### src/rtl/stack_controller.sv
//-----------------------------------------------------------------------------
// stack_controller
//
// Command-driven initiator for the stack port of the memory block. It owns
// the stack pointer. It turns push/pop/peek/clear commands into
// stack_address / stack_value / stack_store_enable cycles. It captures
// at_stack after the memory's one-cycle registered read. Overflow and
// underflow are reported on the response and never touch memory.
//
// Every command follows the same path IDLE -> ISSUE -> WAIT -> IDLE.
//   accept edge : address / write data / write enable are registered
//   ISSUE edge  : memory performs the write or the registered read
//   WAIT edge   : at_stack is captured, depth is updated, rsp_valid is set
// A new command can be accepted while rsp_valid is high, which gives at
// most one operation every three cycles.
//
// Ports
//   clock              single clock, all state on posedge
//   reset_n            asynchronous active-low reset
//   cmd_valid/ready    command handshake (see below)
//   cmd_op             00 push, 01 pop, 10 peek, 11 clear
//   cmd_data           value to push
//   rsp_valid          one-cycle pulse, one per accepted command
//   rsp_data           popped/peeked value, 0 for push/clear/error
//   rsp_error          overflow or underflow, qualified by rsp_valid
//   stack_address      memory stack address
//   stack_value        memory write data
//   stack_store_enable memory write enable (high for at most one cycle)
//   at_stack           memory read data, valid one cycle after the address
//   depth/empty/full   current entry count and its limits
//   state_dbg          current FSM state (IDLE=0, ISSUE=1, WAIT=2)
//-----------------------------------------------------------------------------
module stack_controller #(
   parameter int                    ADDR_WIDTH  = 16,
   parameter int                    DATA_WIDTH  = 16,
   parameter logic [ADDR_WIDTH-1:0] STACK_BASE  = '0,
   parameter int                    STACK_DEPTH = 256,
   parameter int                    DW          = $clog2(STACK_DEPTH + 1)
) (
   input  logic                  clock,
   input  logic                  reset_n,
   input  logic                  cmd_valid,
   output logic                  cmd_ready,
   input  logic [1:0]            cmd_op,
   input  logic [DATA_WIDTH-1:0] cmd_data,
   output logic                  rsp_valid,
   output logic [DATA_WIDTH-1:0] rsp_data,
   output logic                  rsp_error,
   output logic [ADDR_WIDTH-1:0] stack_address,
   output logic [DATA_WIDTH-1:0] stack_value,
   output logic                  stack_store_enable,
   input  logic [DATA_WIDTH-1:0] at_stack,
   output logic [DW-1:0]         depth,
   output logic                  empty,
   output logic                  full,
   output logic [1:0]            state_dbg
);

   // Handshake: a command transfers on a rising clock edge where cmd_valid
   // and cmd_ready are both high; cmd_op and cmd_data are sampled only on
   // that edge. cmd_ready is low while a command is in flight, and anything
   // offered during that time is ignored. rsp_valid is a single-cycle pulse
   // with no back-pressure.

   typedef enum logic [1:0] {
      ST_IDLE  = 2'd0,
      ST_ISSUE = 2'd1,
      ST_WAIT  = 2'd2
   } state_t;

   localparam logic [1:0] OP_PUSH  = 2'b00;
   localparam logic [1:0] OP_POP   = 2'b01;
   localparam logic [1:0] OP_PEEK  = 2'b10;
   localparam logic [1:0] OP_CLEAR = 2'b11;

   state_t state;
   state_t state_next;

   // Operation and error verdict held from the accept edge to the response.
   logic [1:0] op_q;
   logic       err_q;

   // Values to register on the accept edge.
   logic [ADDR_WIDTH-1:0] acc_addr;
   logic [DATA_WIDTH-1:0] acc_value;
   logic                  acc_we;
   logic                  acc_err;

   logic accept;
   logic is_read_op;

   assign cmd_ready  = (state == ST_IDLE);
   assign accept     = cmd_ready && cmd_valid;
   assign empty      = (depth == '0);
   assign full       = (depth == DW'(STACK_DEPTH));
   assign state_dbg  = state;
   assign is_read_op = (op_q == OP_POP) || (op_q == OP_PEEK);

   // State register.
   always_ff @(posedge clock or negedge reset_n) begin
      if (!reset_n) begin
         state <= ST_IDLE;
      end else begin
         state <= state_next;
      end
   end

   // Next state.
   always_comb begin
      state_next = state;
      case (state)
         ST_IDLE:  if (cmd_valid) state_next = ST_ISSUE;
         ST_ISSUE: state_next = ST_WAIT;
         ST_WAIT:  state_next = ST_IDLE;
         default:  state_next = ST_IDLE;
      endcase
   end

   // Decode the offered command against the current depth. Address
   // arithmetic wraps modulo 2^ADDR_WIDTH, so a stack placed near the top
   // of the address space continues at address 0.
   always_comb begin
      acc_addr  = stack_address;
      acc_value = stack_value;
      acc_we    = 1'b0;
      acc_err   = 1'b0;
      case (cmd_op)
         OP_PUSH: begin
            acc_addr  = STACK_BASE + ADDR_WIDTH'(depth);
            acc_value = cmd_data;
            acc_we    = !full;
            acc_err   = full;
         end
         OP_POP, OP_PEEK: begin
            acc_addr = STACK_BASE + ADDR_WIDTH'(depth) - ADDR_WIDTH'(1);
            acc_err  = empty;
         end
         default: ; // clear: address is left where it was
      endcase
   end

   // Datapath. The asynchronous reset also drops an in-flight write
   // immediately, and no response is produced for the aborted command.
   always_ff @(posedge clock or negedge reset_n) begin
      if (!reset_n) begin
         stack_address      <= STACK_BASE;
         stack_value        <= '0;
         stack_store_enable <= 1'b0;
         rsp_valid          <= 1'b0;
         rsp_data           <= '0;
         rsp_error          <= 1'b0;
         depth              <= '0;
         op_q               <= OP_PUSH;
         err_q              <= 1'b0;
      end else begin
         rsp_valid <= 1'b0;
         case (state)
            ST_IDLE: begin
               if (accept) begin
                  stack_address      <= acc_addr;
                  stack_value        <= acc_value;
                  stack_store_enable <= acc_we;
                  op_q               <= cmd_op;
                  err_q              <= acc_err;
               end
            end
            ST_ISSUE: begin
               stack_store_enable <= 1'b0;
            end
            ST_WAIT: begin
               rsp_valid <= 1'b1;
               rsp_error <= err_q;
               rsp_data  <= (is_read_op && !err_q) ? at_stack : '0;
               if (!err_q) begin
                  case (op_q)
                     OP_PUSH:  depth <= depth + DW'(1);
                     OP_POP:   depth <= depth - DW'(1);
                     OP_CLEAR: depth <= '0;
                     default:  ; // peek leaves depth alone
                  endcase
               end
            end
            default: ;
         endcase
      end
   end

endmodule
### config.mk
export PLATFORM = asap7
export DESIGN_NAME = stack_controller
export DESIGN_NICKNAME = d
export VERILOG_FILES = /design/src/rtl/stack_controller.sv
export SDC_FILE = /design/constraint.sdc
export NUM_CORES = 1
export LEC_CHECK = 0
export BUFFER_PORTS_ARGS = -buffer_cell BUFx2_ASAP7_75t_R
export CAP_MARGIN = 20
export CORE_UTILIZATION = 55
export CORNER = BC
export CTS_CLUSTER_DIAMETER = 50
export CTS_CLUSTER_SIZE = 14
export DETAILED_ROUTE_END_ITERATION = 16
export PLACE_DENSITY_LB_ADDON = 0.05
export SYNTH_ARGS = -nofsm -noshare
export SYNTH_HDL_FRONTEND = slang
export SYNTH_SLANG_ARGS = --single-unit
### constraint.sdc
# times in ps, capacitances in fF
create_clock -name clock -period 410 [get_ports clock]
set_input_delay 102.5 -clock clock [delete_from_list [all_inputs] [get_ports clock]]
set_output_delay 102.5 -clock clock [all_outputs]
set_load 2 [all_outputs]
### asap7_excerpts/config.mk
# From asap7/config.mk (excerpt)
# A value set with ?= is a default, which the design's own settings replace.
export DONT_USE_CELLS          = *x1p*_ASAP7* *xp*_ASAP7*
export DONT_USE_CELLS          += SDF* ICG*
export IO_PLACER_H             ?= M4
export IO_PLACER_V             ?= M5
export MIN_ROUTING_LAYER       ?= M2
export MIN_CLK_ROUTING_LAYER   ?= M4
export MAX_ROUTING_LAYER       ?= M7
### asap7_excerpts/tech.lef
# From asap7/lef/asap7_tech_1x_201209.lef (excerpt)
LAYER M1
  TYPE ROUTING ;
  DIRECTION VERTICAL ;
  PITCH 0.036 ;
  WIDTH 0.018 ;
END M1
LAYER M2
  TYPE ROUTING ;
  DIRECTION HORIZONTAL ;
  WIDTH 0.018 ;
  PITCH 0.045 0.036 ;
END M2
LAYER M3
  TYPE ROUTING ;
  DIRECTION VERTICAL ;
  PITCH 0.036 ;
  WIDTH 0.018 ;
END M3
LAYER M4
  TYPE ROUTING ;
  DIRECTION HORIZONTAL ;
  PITCH 0.048 ;
  WIDTH 0.024 ;
END M4
LAYER M5
  TYPE ROUTING ;
  DIRECTION VERTICAL ;
  PITCH 0.048 ;
  WIDTH 0.024 ;
END M5
LAYER M6
  TYPE ROUTING ;
  DIRECTION HORIZONTAL ;
  PITCH 0.064 ;
  WIDTH 0.032 ;
END M6
LAYER M7
  TYPE ROUTING ;
  DIRECTION VERTICAL ;
  PITCH 0.064 ;
  WIDTH 0.032 ;
  TYPE ROUTING ;
  DIRECTION VERTICAL ;
END M7
# From asap7/lef/asap7sc7p5t_28_R_1x_220121a.lef (excerpt)
SITE asap7sc7p5t
  CLASS CORE ;
  SIZE 0.054 BY 0.270 ;
END asap7sc7p5t
### asap7_excerpts/setRC.tcl
# From asap7/setRC.tcl (excerpt)
# kohm/um and fF/um, for estimates until the routed wires are extracted.
set_layer_rc -layer M2 -resistance 4.62311E-02 -capacitance 1.84542E-01
set_layer_rc -layer M3 -resistance 3.63251E-02 -capacitance 1.53955E-01
set_layer_rc -layer M4 -resistance 2.03083E-02 -capacitance 1.89434E-01
set_layer_rc -layer M5 -resistance 1.93005E-02 -capacitance 1.71593E-01
set_layer_rc -layer M6 -resistance 1.18619E-02 -capacitance 1.76146E-01
set_layer_rc -layer M7 -resistance 1.25311E-02 -capacitance 1.47030E-01
set_wire_rc -signal -resistance 3.23151E-02 -capacitance 1.73323E-01
set_wire_rc -clock -resistance 5.13971E-02 -capacitance 1.44549E-01
### asap7_excerpts/cells.lib
/* An excerpt, not the whole library; the values are those that the flow read. It holds, for a
   selection of cell families, the type with the most instances after synthesis (run 1). It also
   covers part of the worst setup path after synthesis (run 1). Delay tables are given for some arcs
   of that path, cut to the rows and columns near its slews and loads. Of an arc's conditions, only
   those that set its delay on the path are kept. Units and nominal conditions, the same in each
   file, are given once. Everything else is left out. */
/* asap7/lib/NLDM/asap7sc7p5t_AO_RVT_FF_nldm_211120.lib.gz */
library (asap7sc7p5t_AO_RVT_FF_nldm_211120) {
  delay_model : table_lookup;
  capacitive_load_unit (1,ff);
  leakage_power_unit : "1pW";
  time_unit : "1ps";
  voltage_unit : "1V";
  nom_temperature : 0;
  nom_voltage : 0.77;
  operating_conditions (PVT_0P77V_0C) {
    process : 1;
    temperature : 0;
    voltage : 0.77;
  }
  lu_table_template (delay_template_7x7_x1) {
    variable_1 : input_net_transition;
    variable_2 : total_output_net_capacitance;
  }
  cell (AO21x1_ASAP7_75t_R) {
    area : 0.08748;
    leakage_power () {
      value : 82.0151;
    }
    pin (Y) {
      direction : output;
      function : "(A1 * A2) + (B)";
    }
    pin (A1) {
      direction : input;
      capacitance : 0.620008;
      rise_capacitance : 0.620008;
      fall_capacitance : 0.611597;
    }
    pin (A2) {
      direction : input;
      capacitance : 0.634173;
      rise_capacitance : 0.634173;
      fall_capacitance : 0.634001;
    }
    pin (B) {
      direction : input;
      capacitance : 0.634463;
      rise_capacitance : 0.626818;
      fall_capacitance : 0.634463;
    }
  }
  cell (AO21x2_ASAP7_75t_R) {
    area : 0.10206;
    pin (Y) {
      direction : output;
      function : "(A1 * A2) + (B)";
      timing () {
        related_pin : "A2";
        timing_sense : positive_unate;
        timing_type : combinational;
        cell_rise (delay_template_7x7_x1) {
          index_1 ("10, 20, 40");
          index_2 ("1.44, 2.88");
          values ( \
            "16.5757, 19.0694", \
            "19.1779, 21.6981", \
            "22.9414, 25.502" \
          );
        }
      }
    }
    pin (A1) {
      direction : input;
      capacitance : 0.619635;
      rise_capacitance : 0.619635;
      fall_capacitance : 0.612907;
    }
    pin (A2) {
      direction : input;
      capacitance : 0.635558;
      rise_capacitance : 0.635482;
      fall_capacitance : 0.635558;
    }
    pin (B) {
      direction : input;
      capacitance : 0.635811;
      rise_capacitance : 0.628616;
      fall_capacitance : 0.635811;
    }
  }
}
/* asap7/lib/NLDM/asap7sc7p5t_INVBUF_RVT_FF_nldm_220122.lib.gz */
library (asap7sc7p5t_INVBUF_RVT_FF_nldm_211120) {
  lu_table_template (delay_template_7x7_x1) {
    variable_1 : input_net_transition;
    variable_2 : total_output_net_capacitance;
  }
  cell (BUFx4f_ASAP7_75t_R) {
    area : 0.11664;
    pin (Y) {
      direction : output;
      function : "A";
      timing () {
        related_pin : "A";
        timing_sense : positive_unate;
        timing_type : combinational;
        cell_rise (delay_template_7x7_x1) {
          index_1 ("5, 10");
          index_2 ("5.76, 11.52, 23.04");
          values ( \
            "14.6753, 18.7598, 26.5801", \
            "16.171, 20.2855, 28.1012" \
          );
        }
      }
    }
    pin (A) {
      direction : input;
      capacitance : 1.08995;
      rise_capacitance : 1.08995;
      fall_capacitance : 1.08939;
    }
  }
  cell (INVx1_ASAP7_75t_R) {
    area : 0.04374;
    leakage_power () {
      value : 32.6162;
    }
    pin (Y) {
      direction : output;
      function : "!A";
    }
    pin (A) {
      direction : input;
      capacitance : 0.683716;
      rise_capacitance : 0.683678;
      fall_capacitance : 0.683716;
    }
  }
}
/* asap7/lib/NLDM/asap7sc7p5t_SIMPLE_RVT_FF_nldm_211120.lib.gz */
library (asap7sc7p5t_SIMPLE_RVT_FF_nldm_250407) {
  lu_table_template (delay_template_7x7) {
    variable_1 : input_net_transition;
    variable_2 : total_output_net_capacitance;
  }
  cell (AND3x1_ASAP7_75t_R) {
    area : 0.08748;
    pin (Y) {
      direction : output;
      function : "(A * B * C)";
      timing () {
        related_pin : "C";
        timing_sense : positive_unate;
        timing_type : combinational;
        cell_rise (delay_template_7x7) {
          index_1 ("5, 10, 20, 40");
          index_2 ("1.44, 2.88");
          values ( \
            "19.7394, 24.1915", \
            "20.4043, 24.8589", \
            "21.6116, 26.0782", \
            "23.4116, 27.9541" \
          );
        }
      }
    }
    pin (A) {
      direction : input;
      capacitance : 0.653322;
      rise_capacitance : 0.652422;
      fall_capacitance : 0.653322;
    }
    pin (B) {
      direction : input;
      capacitance : 0.612447;
      rise_capacitance : 0.612447;
      fall_capacitance : 0.601276;
    }
    pin (C) {
      direction : input;
      capacitance : 0.645417;
      rise_capacitance : 0.645417;
      fall_capacitance : 0.633478;
    }
  }
  cell (AND3x4_ASAP7_75t_R) {
    area : 0.20412;
    pin (Y) {
      direction : output;
      function : "(A * B * C)";
      timing () {
        related_pin : "C";
        timing_sense : positive_unate;
        timing_type : combinational;
        cell_rise (delay_template_7x7) {
          index_1 ("10, 20, 40");
          index_2 ("2.88, 5.76");
          values ( \
            "21.6579, 24.6117", \
            "23.0752, 26.0258", \
            "25.0937, 28.104" \
          );
        }
      }
    }
    pin (A) {
      direction : input;
      capacitance : 1.08526;
      rise_capacitance : 1.08323;
      fall_capacitance : 1.08526;
    }
    pin (B) {
      direction : input;
      capacitance : 1.04071;
      rise_capacitance : 1.04071;
      fall_capacitance : 1.00843;
    }
    pin (C) {
      direction : input;
      capacitance : 1.07619;
      rise_capacitance : 1.07619;
      fall_capacitance : 1.0428;
    }
  }
  cell (XNOR2x1_ASAP7_75t_R) {
    area : 0.17496;
    pin (Y) {
      direction : output;
      function : "(A * B) + (!A * !B)";
      timing () {
        related_pin : "B";
        timing_sense : positive_unate;
        timing_type : combinational;
        when : "A";
        cell_rise (delay_template_7x7) {
          index_1 ("10, 20, 40");
          index_2 ("0.72, 1.44");
          values ( \
            "15.2475, 16.6891", \
            "16.9695, 18.4264", \
            "19.5197, 21.0044" \
          );
        }
      }
    }
    pin (A) {
      direction : input;
      capacitance : 1.68122;
      rise_capacitance : 1.63658;
      fall_capacitance : 1.68122;
    }
    pin (B) {
      direction : input;
      capacitance : 1.69924;
      rise_capacitance : 1.68495;
      fall_capacitance : 1.69924;
    }
  }
  cell (XOR2x2_ASAP7_75t_R) {
    area : 0.16038;
    pin (Y) {
      direction : output;
      function : "(A * !B) + (!A * B)";
      timing () {
        related_pin : "A";
        timing_sense : non_unate;
        timing_type : combinational;
        cell_rise (delay_template_7x7) {
          index_1 ("10, 20");
          index_2 ("1.44, 2.88, 5.76");
          values ( \
            "24.9618, 27.5928, 32.0635", \
            "27.5547, 30.1879, 34.6614" \
          );
        }
      }
    }
    pin (A) {
      direction : input;
      capacitance : 0.995826;
      rise_capacitance : 0.918719;
      fall_capacitance : 0.995826;
    }
    pin (B) {
      direction : input;
      capacitance : 1.08174;
      rise_capacitance : 1.08174;
      fall_capacitance : 1.0752;
    }
  }
}
/* asap7/lib/NLDM/asap7sc7p5t_SEQ_RVT_FF_nldm_220123.lib */
library (asap7sc7p5t_SEQ_RVT_FF_nldm_220123) {
  cell (DFFASRHQNx1_ASAP7_75t_R) {
    area : 0.37908;
    leakage_power () {
      value : 190.671;
    }
    pin (QN) {
      direction : output;
      function : "IQN";
    }
    pin (CLK) {
      direction : input;
      capacitance : 0.503152;
      rise_capacitance : 0.503152;
      fall_capacitance : 0.502958;
    }
    pin (D) {
      direction : input;
      capacitance : 0.623429;
      rise_capacitance : 0.623429;
      fall_capacitance : 0.620511;
    }
    pin (RESETN) {
      direction : input;
      capacitance : 0.802909;
      rise_capacitance : 0.802909;
      fall_capacitance : 0.800303;
    }
    pin (SETN) {
      direction : input;
      capacitance : 1.16446;
      rise_capacitance : 1.16211;
      fall_capacitance : 1.16446;
    }
    ff (IQN,IQNN) {
      clear : "!SETN";
      clocked_on : "CLK";
      next_state : "!D";
      preset : "!RESETN";
    }
  }
}
Cells and area after synthesis (run 1), for the excerpt's cell types
Cells by type: INVx1 (number 60, total area 2.624 sq um); DFFASRHQNx1 (number 59, total area 22.366 sq um); AO21x1 (number 35, total area 3.062 sq um); AND3x1 (number 7, total area 0.612 sq um); XNOR2x1 (number 3, total area 0.525 sq um); BUFx4f (number 2, total area 0.233 sq um); AND3x4 (number 1, total area 0.204 sq um); XOR2x2 (number 1, total area 0.160 sq um); AO21x2 (number 1, total area 0.102 sq um); other types (31) (number 146, total area 15.644 sq um); all cells (number 315, total area 45.533 sq um).

Worst setup path after synthesis (run 1), arc by arc
No wires, ideal clock.

Kind: input port to flip-flop. Arrival at the input port: 102.5 ps.

Arcs: BUFx4f (arc A -> Y, transitions rise -> rise, input transition 0.0 ps, output load 7.54 fF, cell delay 14.4 ps, arrival at the output 116.9 ps); XOR2x2 (arc A -> Y, transitions rise -> rise, input transition 14.3 ps, output load 3.50 fF, cell delay 29.7 ps, arrival at the output 146.6 ps); AND3x4 (arc C -> Y, transitions rise -> rise, input transition 15.0 ps, output load 4.64 fF, cell delay 24.2 ps, arrival at the output 170.8 ps); AND3x1 (arc C -> Y, transitions rise -> rise, input transition 13.5 ps, output load 1.68 fF, cell delay 21.6 ps, arrival at the output 192.4 ps); XNOR2x1 (arc B -> Y, transitions rise -> rise, input transition 15.3 ps, output load 0.64 fF, cell delay 16.0 ps, arrival at the output 208.4 ps); AO21x2 (arc A2 -> Y, transitions rise -> rise, input transition 16.8 ps, output load 0.62 fF, cell delay 16.9 ps, arrival at the output 225.3 ps).

Arrival time: 225.3 ps. Data required time: 395.3 ps. Setup slack: 170.1 ps.

==> results of run 1 <==
## kinds of logic (layout without fill, tap and decap cells)
kind of cell               after synthesis  after routing  share of synthesized area (%)
buffers and inverters                   89            184                           11.1
xor gates and xnor gates                 8              8                           2.91
adders and majority gates                1              1                          0.448
other                                    1             59                         0.0961
DFF                                     59             59                           49.1
and+or+nand+nor                         77             77                           16.8
AOI/OAI and AO/OA                       80             80                           19.5
## where the power goes
| group | internal [mW] | total [mW] | switching (mW) |
|---|---|---|---|
| combinational | 0.237 | 0.478 | 0.241 |
| sequential | 0.294 | 0.375 | 0.0807 |
| clock | 0.0719 | 0.152 | 0.0804 |
## cell usage in the layout, fill, tap and decap left out, types with 4 or more instances in the layout
cell	Yosys	routed
INVx3	3	5
BUFx2	12	112
AOI21x1	4	4
XNOR2x2	4	4
DFFASRHQNx1	59	59
AO21x1	35	35
AND2x2	13	13
AO22x1	17	17
OAI21x1	8	8
INVx1	60	60
INVx2	4	4
NOR2x1	28	28
TIEHIx1	1	59
OA211x2	4	4
OR4x1	4	4
AND4x1	6	6
AND3x1	7	7
OR3x1	5	5
## routing by layer
| layer | wire [µm] | GRT usage [%] |
|---|---|---|
| M2 | 317 | 20.7 |
| M6 | 0 | 0 |
| M4 | 98 | 3.29 |
| M7 | 0 | 0 |
| M5 | 59 | 4.23 |
| M3 | 413 | 17.2 |
## area by class of cell
| type | count | area (µm²) |
|---|---|---|
| Sequential cell | 59 | 22.4 |
| Tap cell | 66 | 1.92 |
| Inverter | 67 | 3.08 |
| Tie cell | 59 | 2.58 |
| Fill cell | 458 | 24.0 |
| Timing Repair Buffer | 101 | 7.36 |
| Clock inverter | 3 | 0.233 |
| Clock buffer | 13 | 1.27 |
| Multi-Input combinational cell | 166 | 18.1 |
## metrics by stage
step	total power [mW]	area, µm²	cells	hold WS (ps)
floorplan	0.741	48.1	373	37.2
global placement	0.854	55.4	518	38.5
detailed placement	0.859	55.4	518	40.0
CTS	1.01	56.9	534	40.0
global route	1.04	56.9	534	41.3
finish	1.01	56.9	534	40.2
## worst max path at each step
stage,slack [ps],to,cells past startpoint
2_1_floorplan,170,stack_address[7],6
3_3_place_gp,156,full,3
3_5_place_dp,155,full,3
4_1_cts,102,full,3
5_1_grt,96,full,3
6_report,102,full,3
## critical path, stage by stage, from the launching register on
cell and delay (ps):
DFFASRHQNx1 71, AND4x2 41, AND4x2 30, BUFx2 17
## registers in the layout, indices dropped and copies added (netlist names)
signal / count
rsp_valid: 1
stack_value: 16
stack_store_enable: 1
state_dbg: 2
stack_address: 10
depth: 9
op_q: 2
rsp_error: 1
rsp_data: 16
err_q: 1
==> qor.csv, run 1 <==
metric,value,unit
IO Count,102,
max-slew violation count,0,
hold depth,1,
Die ar.,123,µm²
"critical path fanouts, max",11,
Num Clock Sinks,59,
Yosys warning total,1,
FF-to-FF path depth,9,
GRT Overall Usage,9.17,%
largest net degree at the start of global routing,60,
"area leader, netlist",DFFASRHQNx1,
Highest Clock Rate,3250,MHz
final setup margin,102,ps
DP HPWL,671,µm
clock root buffer,BUFx2,
sequential fraction of the synthesis area,49.1,%
hold buffers post-CTS,0,
pre-CTS setup slack,155,ps
Yosys top cell area share,49.1,%
ratio of cells with drive above 1 in the final layout,34.4,%
Via density,6.15,
Final Cycle Share,75.1,%
max cap viols,0,
R2R setup slack,153,ps
Pleak,25.6,nW
GRT overflow,0,
post-synthesis register bit count,59,
routability congestion estimate,0.518,
Synth Instances,315,
worst-margin pin slew,205,ps
total CTS buffers,9,
Post-synth top cells,"INVx1 (60), DFFASRHQNx1 (59), AO21x1 (35)",
die span in y,11.1,µm
CTS Buffer Depth,2,
drt wl/cell,1.66,µm
Final Routed Wirelength,889,µm
fraction of registers with async set/reset,100,%
Skew-Pair Late Insertion Delay,45,ps
synthesized cell area,45.5,µm²
RR Startpoint,op_q[0],
Critical Path Source,depth[2],
vias in the first global route,2992,
DRT iter0 DRCs,67,
Syn Area/Cell,0.145,µm²
power per standard cell area,17700,mW/mm²
CTS tree,built,
Worst Hold Endpoint,stack_address[8],
critical path data arrival time,205,ps
"Primary FF master, synth",DFFASRHQNx1,
Port Buffers,101,
clock-pin slew on the worst setup and hold paths,24,ps
shortest period the worst path allows,308,ps
CP endpoint kind,primary output,
Final Core Density,70.4,%
unrepaired setup endpoints after global routing,no,
drt first pass iters,3,
number of remaining DRC errors,0,
Post-DRT Antenna Nets,0,
Setup Crit Path Kind,reg2out,
post-CTS setup buffers,0,
row count,33,
hold_sp,stack_address[8],
Hold Path Class,reg2reg,
"Distinct cells, synth",40,
Critical Path Start Type,register,
"top cells by area, synth","DFFASRHQNx1 (49%), AO21x1 (6.7%), INVx1 (5.8%)",
Final setup viols,0,
Worst IR Drop VDD,0.00457,V
Initial Util,56.3,%
final hold vios,0,
H-tree levels,3,
CP required,308,ps
top-count cell post-synth,INVx1,
nets,501,
TNS Setup,0,ps
status,"complete, no violations",
max_slew headroom,35.8,%
reg2reg end,depth[4],
Die X,11.1,µm
post_cts resized,0,
core area,80.8,µm²
ANT cells,0,
Setup Skew,4.07,ps
global-route wire length before repair,1.45,mm
synth-to-layout area growth,24.9,%
Via Count,3285,
(Power assumes the default switching activity.)
==> run 2: changes to the inputs <==
--- a/config.mk
+++ b/config.mk
@@ -5,9 +5,10 @@
 export SDC_FILE = /design/constraint.sdc
 export NUM_CORES = 1
 export LEC_CHECK = 0
+export ABC_AREA = 1
 export BUFFER_PORTS_ARGS = -buffer_cell BUFx2_ASAP7_75t_R
 export CAP_MARGIN = 20
-export CORE_UTILIZATION = 55
+export CORE_UTILIZATION = 48
 export CORNER = BC
 export CTS_CLUSTER_DIAMETER = 50
 export CTS_CLUSTER_SIZE = 14
==> constraint.sdc (replaced) <==
# times in ps, capacitances in fF
create_clock -name clock -period 260 [get_ports clock]
set_input_delay 65 -clock clock [delete_from_list [all_inputs] [get_ports clock]]
set_output_delay 65 -clock clock [all_outputs]
set_load 2 [all_outputs]
==> qor.csv, run 2 <==
metric,value,unit,change
sequential fraction of the synthesis area,48.0,%,-1.1 points
"most common cell after layout, fill and taps aside",BUFx2,,
synthesized cell area,46.6,µm²,+2.4%
Pleak,27.7,nW,+8.2%
global-route wire length before repair,1.49,mm,+3.1%
fraction of registers with async set/reset,100,%,unchanged
drt first pass iters,5,,+2
CP endpoint kind,primary output,,
Post-DRT Antenna Nets,0,,unchanged
Routed M2 length,345,µm,+8.8%
Final Cycle Share,96.7,%,
worst-margin pin slew,83.6,ps,-122 ps
clock root buffer,BUFx2,,
R2R setup slack,42,ps,-110 ps
final hold vios,0,,unchanged
Initial Util,48.8,%,-7.5 points
Final Routed Wirelength,944,µm,+6.2%
clock-pin slew on the worst setup and hold paths,27,ps,+3 ps
Die X,11.9,µm,+6.8%
max_slew headroom,73.9,%,+38 points
Port Buffers,101,,unchanged
row count,36,,+9.1%
vias in the first global route,3156,,+5.5%
GRT Overall Usage,8.37,%,-0.80 points
critical path data arrival time,186,ps,-19 ps
combinational family with the most area after synthesis,compound AO/OA/AOI/OAI gates,,
RR Startpoint,op_q[1],,
"critical path fanouts, max",5,,-6
shortest period the worst path allows,251,ps,
max cap viols,0,,unchanged
nets,534,,+6.6%
Critical Path Start Type,register,,
ANT cells,0,,unchanged
"Primary FF master, synth",DFFASRHQNx1,,
"commonest cells after routing, fill and taps aside","BUFx2 (110), INVx1 (67), DFFASRHQNx1 (59), TIEHIx1 (59), AO21x1 (32)",,
Synth Instances,330,,+4.8%
post-synthesis register bit count,59,,unchanged
routability congestion estimate,0.519,,about the same
post-synthesis simple-gate area fraction,15.2,%,-1.6 points
DRT iter0 DRCs,51,,-24%
"top cells by area, synth","DFFASRHQNx1 (48%), INVx1 (6.4%), AO21x1 (6.0%)",,
IO Count,102,,unchanged
Final setup viols,0,,unchanged
Via density,6.01,,-2.3%
Hold Path Class,in2async,,
xor/xnor cell area share of the yosys netlist,3.82,%,+0.90 points
core area,95.5,µm²,+18%
drt wl/cell,1.65,µm,-1.0%
ratio of cells with drive above 1 in the final layout,34.7,%,+0.33 points
M4 wire len,111,µm,+13%
Via Count,3443,,+4.8%
top-count cell post-synth,INVx1,,
H-tree levels,3,,unchanged
Final Core Density,62.8,%,-7.5 points
area of the multi-input gates,19.0,µm²,+5.2%
max-slew violation count,0,,unchanged
DP HPWL,726,µm,+8.2%
CTS tree,built,,
reg2reg end,depth[6],,
Skew-Pair Late Insertion Delay,47,ps,about the same
Yosys warning total,1,,unchanged
CTS Buffer Depth,2,,unchanged
synth-to-layout area growth,28.7,%,
CP required,195,ps,-112 ps
largest registers,"rsp_data (16), stack_value (16), stack_address (10)",,
number of remaining DRC errors,0,,unchanged
post-synthesis adder-cell area fraction,0.438,%,-0.010 points
Syn Area/Cell,0.141,µm²,-2.3%
unrepaired setup endpoints after global routing,no,,
Die ar.,141,µm²,+14%
FF-to-FF path depth,8,,-1
Setup Crit Path Kind,reg2out,,
status,"complete, no violations",,
Yosys top cell area share,48.0,%,-1.1 points
total CTS buffers,9,,unchanged
TNS Setup,0,ps,unchanged
M3 wire len,432,µm,+4.6%
"Distinct cells, synth",36,,-10%
Worst IR Drop VDD,0.00713,V,+56%
final hold slack,26.4,ps,-13.8 ps
Num Clock Sinks,59,,unchanged
register area,22.4,µm²,unchanged
Highest Clock Rate,3980,MHz,
# fillers,530,,+16%
Compound-Gate Fraction of Synth Area,21.1,%,+1.6 points
Post-synth top cells,"INVx1 (68), DFFASRHQNx1 (59), AO21x1 (32)",,
"area leader, netlist",DFFASRHQNx1,,
GRT overflow,0,,unchanged
die span in y,11.9,µm,+6.8%
power per standard cell area,28300,mW/mm²,+60%
largest net degree at the start of global routing,40,,-33%
Setup Skew,4.61,ps,+0.540 ps
==> run 2: cell types whose count changed in the layout (fill, tap and decap cells not counted), moves of 6 or more <==
cell     delta
NOR2x1     -12
NAND2x1    +18
INVx1       +7
AND4x1      -6
XOR2x2      +9
BUFx3      +14
AND3x1     +14
OAI21x1     +6
==> run 2: worst max-delay path by stage <==
| stage | to | slack, ps | cells after the start | start |
|---|---|---|---|---|
| floorplan | depth[6] | 45 | 9 | op_q[1] |
| finish | full | 9 | 6 | depth[0] |
| detailed placement | full | 38 | 6 | depth[0] |
| global route | full | 0.3 | 6 | depth[0] |
| CTS | full | 3 | 5 | depth[4] |
| global placement | full | 41 | 6 | depth[0] |
==> run 2: power breakdown <==
group	leakage, nW	switching [mW]	total, mW	internal, mW
Combinational	19.9	0.494	0.912	0.418
Sequential	6.55	0.0620	0.522	0.460
Clock	1.26	0.138	0.262	0.125
Total	27.7	0.694	1.70	1.00
==> run 2: what timing repair did <==
action | in CTS | in global routing
resized for setup | 1 | 2
setup endpoints to repair | 2 | 2
endpoints found under the hold margin | 0 | 0
gates cloned | 0 | 0
hold buffers | 0 | 0
pin swaps | 0 | 1
setup buffers | 3 | 4
==> run 2: cells by family after synthesis <==
group,after synthesis
compound gates,88
xor+xnor,11
fa+ha+maj,1
buf+inv,95
flops,59
other cells,1
simple gates,75
==> run 2: layout make-up <==
| cell class | count | share of cell area (%) |
|---|---|---|
| tap | 72 | 3.50 |
| clock buffer | 12 | 2.16 |
| tie | 59 | 4.30 |
| inverter | 76 | 5.95 |
| sequential | 59 | 37.3 |
| timing repair buffer | 116 | 14.6 |
| multi-input combinational | 175 | 31.7 |
| clock inverter | 4 | 0.583 |
==> run 2: per-stage QoR <==
stage / std cells / power, mW / area, µm² / setup WS, ps
floorplan: 388 / 1.21 / 49.1 / 45.5
global placement: 550 / 1.41 / 57.6 / 41.3
detailed placement: 550 / 1.41 / 57.6 / 37.7
CTS: 569 / 1.68 / 59.5 / 2.60
global route: 573 / 1.76 / 60.0 / 0.280
finish: 573 / 1.70 / 60.0 / 8.53
==> run 2: per-layer routing <==
layer  global-route usage [%]  share of wire [%]
M2                       19.0                 37
M3                       15.9                 46
M4                       3.78                 12
M5                       2.77                5.7
M6                          0                  0
M7                          0                  0
==> run 2: critical path, cell delays in order (launching register included) <==
cell,delay [ps]
DFFASRHQNx1,48
INVx2,17
NOR2x1,16
AND3x1,19
NAND2x1,11
INVx1,11
BUFx2,18
==> run 3: changes to the inputs <==
--- a/config.mk
+++ b/config.mk
@@ -8,11 +8,12 @@
 export ABC_AREA = 1
 export BUFFER_PORTS_ARGS = -buffer_cell BUFx2_ASAP7_75t_R
 export CAP_MARGIN = 20
-export CORE_UTILIZATION = 48
+export CORE_UTILIZATION = 33
 export CORNER = BC
 export CTS_CLUSTER_DIAMETER = 50
 export CTS_CLUSTER_SIZE = 14
 export DETAILED_ROUTE_END_ITERATION = 16
+export HOLD_SLACK_MARGIN = 6.0
 export PLACE_DENSITY_LB_ADDON = 0.05
 export SYNTH_ARGS = -nofsm -noshare
 export SYNTH_HDL_FRONTEND = slang
==> constraint.sdc (replaced) <==
# times in ps, capacitances in fF
create_clock -name clock -period 240 [get_ports clock]
set_input_delay 60 -clock clock [delete_from_list [all_inputs] [get_ports clock]]
set_output_delay 60 -clock clock [all_outputs]
set_load 2 [all_outputs]
==> qor.csv, run 3 (synthesized netlist as in run 2, its figures left out) <==
metric,value,unit,change
status,"complete, no violations",,
worst-margin pin slew,87.7,ps,+4.13 ps
slowest cell on the critical path,DFFASRHQNx1,,
Finished Layout Cells,588,,+2.6%
Num Clock Sinks,59,,unchanged
WP buf/inv,1,,-2
Final Routed Wirelength,1.03,mm,+9.5%
ratio of cells with drive above 1 in the final layout,34.7,%,-0.069 points
clock root buffer,BUFx4,,
Gate power share,53.7,%,about the same
shortest period the worst path allows,239,ps,
pre-CTS setup slack,32.0,ps,-5.77 ps
M4 wire len,75,µm,-32%
largest net degree at the start of global routing,49,,+23%
CP endpoint kind,primary output,,
Skew-Pair Late Insertion Delay,46,ps,about the same
Initial Util,33.9,%,-15 points
Clock power frac,15.8,%,+0.3 points
unrepaired setup endpoints after global routing,yes,,
row count,43,,+19%
Flop pwr share,30.5,%,-0.3 points
drt first pass iters,3,,-2
Pleak,28.0,nW,+1.2%
Port Buffers,101,,unchanged
Power Internal,1.12,mW,+12%
IO Count,102,,unchanged
# fillers,751,,+42%
"commonest cells after routing, fill and taps aside","BUFx2 (101), INVx1 (68), DFFASRHQNx1 (59), TIEHIx1 (59), AO21x1 (32)",,
drt wl/cell,1.76,µm,+6.7%
ANT cells,0,,unchanged
"critical path fanouts, max",4,,-1
vias in the first global route,3196,,+1.3%
Via density,5.80,,-3.4%
Sw Share,39.7,%,-1.2 points
CP required,180,ps,-15 ps
max_slew headroom,72.6,%,-1.3 points
Via Count,3413,,-0.87%
Final Cycle Share,99.7,%,
nets,537,,+0.56%
register area,22.4,µm²,unchanged
Final setup viols,0,,unchanged
clock-pin slew on the worst setup and hold paths,15,ps,-12 ps
"most common cell after layout, fill and taps aside",BUFx2,,
Hold Path Class,in2async,,
Critical Path Start Type,register,,
area of the multi-input gates,19.0,µm²,unchanged
power per standard cell area,30600,mW/mm²,+8.2%
Highest Clock Rate,4180,MHz,
CTS tree,built,,
Worst IR Drop VDD,0.00566,V,-21%
CP top delay family,simple AND/OR/NAND/NOR gates,,
M3 wire len,477,µm,+10%
CTS Buffer Depth,2,,unchanged
Post-DRT Antenna Nets,0,,unchanged
final hold vios,0,,unchanged
TNS Setup,0,ps,unchanged
Setup Crit Path Kind,reg2out,,
H-tree levels,3,,unchanged
number of remaining DRC errors,0,,unchanged
GRT Overall Usage,6.73,%,-1.6 points
Psw,0.737,mW,+6.2%
critical-path cell list,AND3x4 > AND3x1 > AND2x2 > BUFx2,,
global-route wire length before repair,1.63,mm,+9.0%
Die ar.,193,µm²,+37%
DP HPWL,803,µm,+11%
CP max stage delay,47,ps,about the same
synth-to-layout area growth,30.2,%,
routability congestion estimate,0.538,,+3.7%
Setup Skew,3.04,ps,-1.57 ps
GRT overflow,0,,unchanged
Routed M2 length,428,µm,+24%
Die X,13.9,µm,+17%
max-slew violation count,0,,unchanged
final setup margin,0.782,ps,-7.75 ps
largest registers,"rsp_data (16), stack_value (16), stack_address (10)",,
die span in y,13.9,µm,+17%
core area,137,µm²,+44%
DRT iter0 DRCs,85,,+67%
placed insts,569,,+3.5%
total CTS buffers,9,,unchanged
critical path data arrival time,179,ps,-7 ps
max cap viols,0,,unchanged
## run 3: stage by stage
step / area [µm²] / utilization (%) / hold slack [ps] / power [mW]
detailed placement: 58.5 / 42.6 / 40.4 / 1.55
global placement: 58.5 / 42.6 / 40.0 / 1.56
floorplan: 49.1 / - / 38.2 / 1.31
CTS: 60.7 / 44.2 / 16.3 / 1.87
finish: 60.7 / 44.2 / 17.2 / 1.86
global route: 60.7 / 44.2 / 15.1 / 1.93
## run 3: repair_timing
item | CTS | global route
pin swaps | 2 | 3
gates resized for setup | 3 | 0
setup endpoints to repair | 2 | 2
hold buffers | 0 | 0
setup buffers | 5 | 0
## run 3: path summary, 6_finish.rpt
check / startpoint / end / slack [ps] / depth (start not counted)
setup / recovery: depth[5] / empty / 0.8 / 4
min in group clock: at_stack[1] / rsp_data[1] / 24 / 2
hold reg to reg: stack_address[14] / stack_address[14] / 41 / 1
hold / removal: reset_n / stack_address[5] / 17 / 1
setup reg to reg: op_q[0] / depth[8] / 38 / 10
max in group asynchronous: reset_n / stack_value[9] / 163 / 2
## run 3: power by group through the flow
stage                     Clock (mW)  Sequential (mW)  Combinational [mW]
after global placement             0            0.582               0.974
after global routing           0.312            0.572                1.05
final                          0.294            0.566               0.997
after detailed placement           0            0.583               0.971
after CTS                      0.299            0.567                1.01
after floorplan                    0            0.574               0.740
## run 3: area by class of cell
| class | count | area share, % |
|---|---|---|
| Inverter | 76 | 5.86 |
| Tie cell | 59 | 4.25 |
| Clock buffer | 13 | 2.59 |
| Multi-Input combinational cell | 175 | 31.3 |
| Timing Repair Buffer | 119 | 14.8 |
| Clock inverter | 1 | 0.144 |
| Tap cell | 86 | 4.13 |
| Sequential cell | 59 | 36.8 |
## run 3: metal layers
metal | vias up | part of all wire (%) | track usage [%]
M5 | 0 | 5.2 | 3.15
M7 | - | 0 | 0
M1 | 1317 | - | -
M6 | 0 | 0 | 0
M3 | 176 | 46 | 12.6
M4 | 72 | 7.3 | 2.32
M2 | 1848 | 41 | 15.2
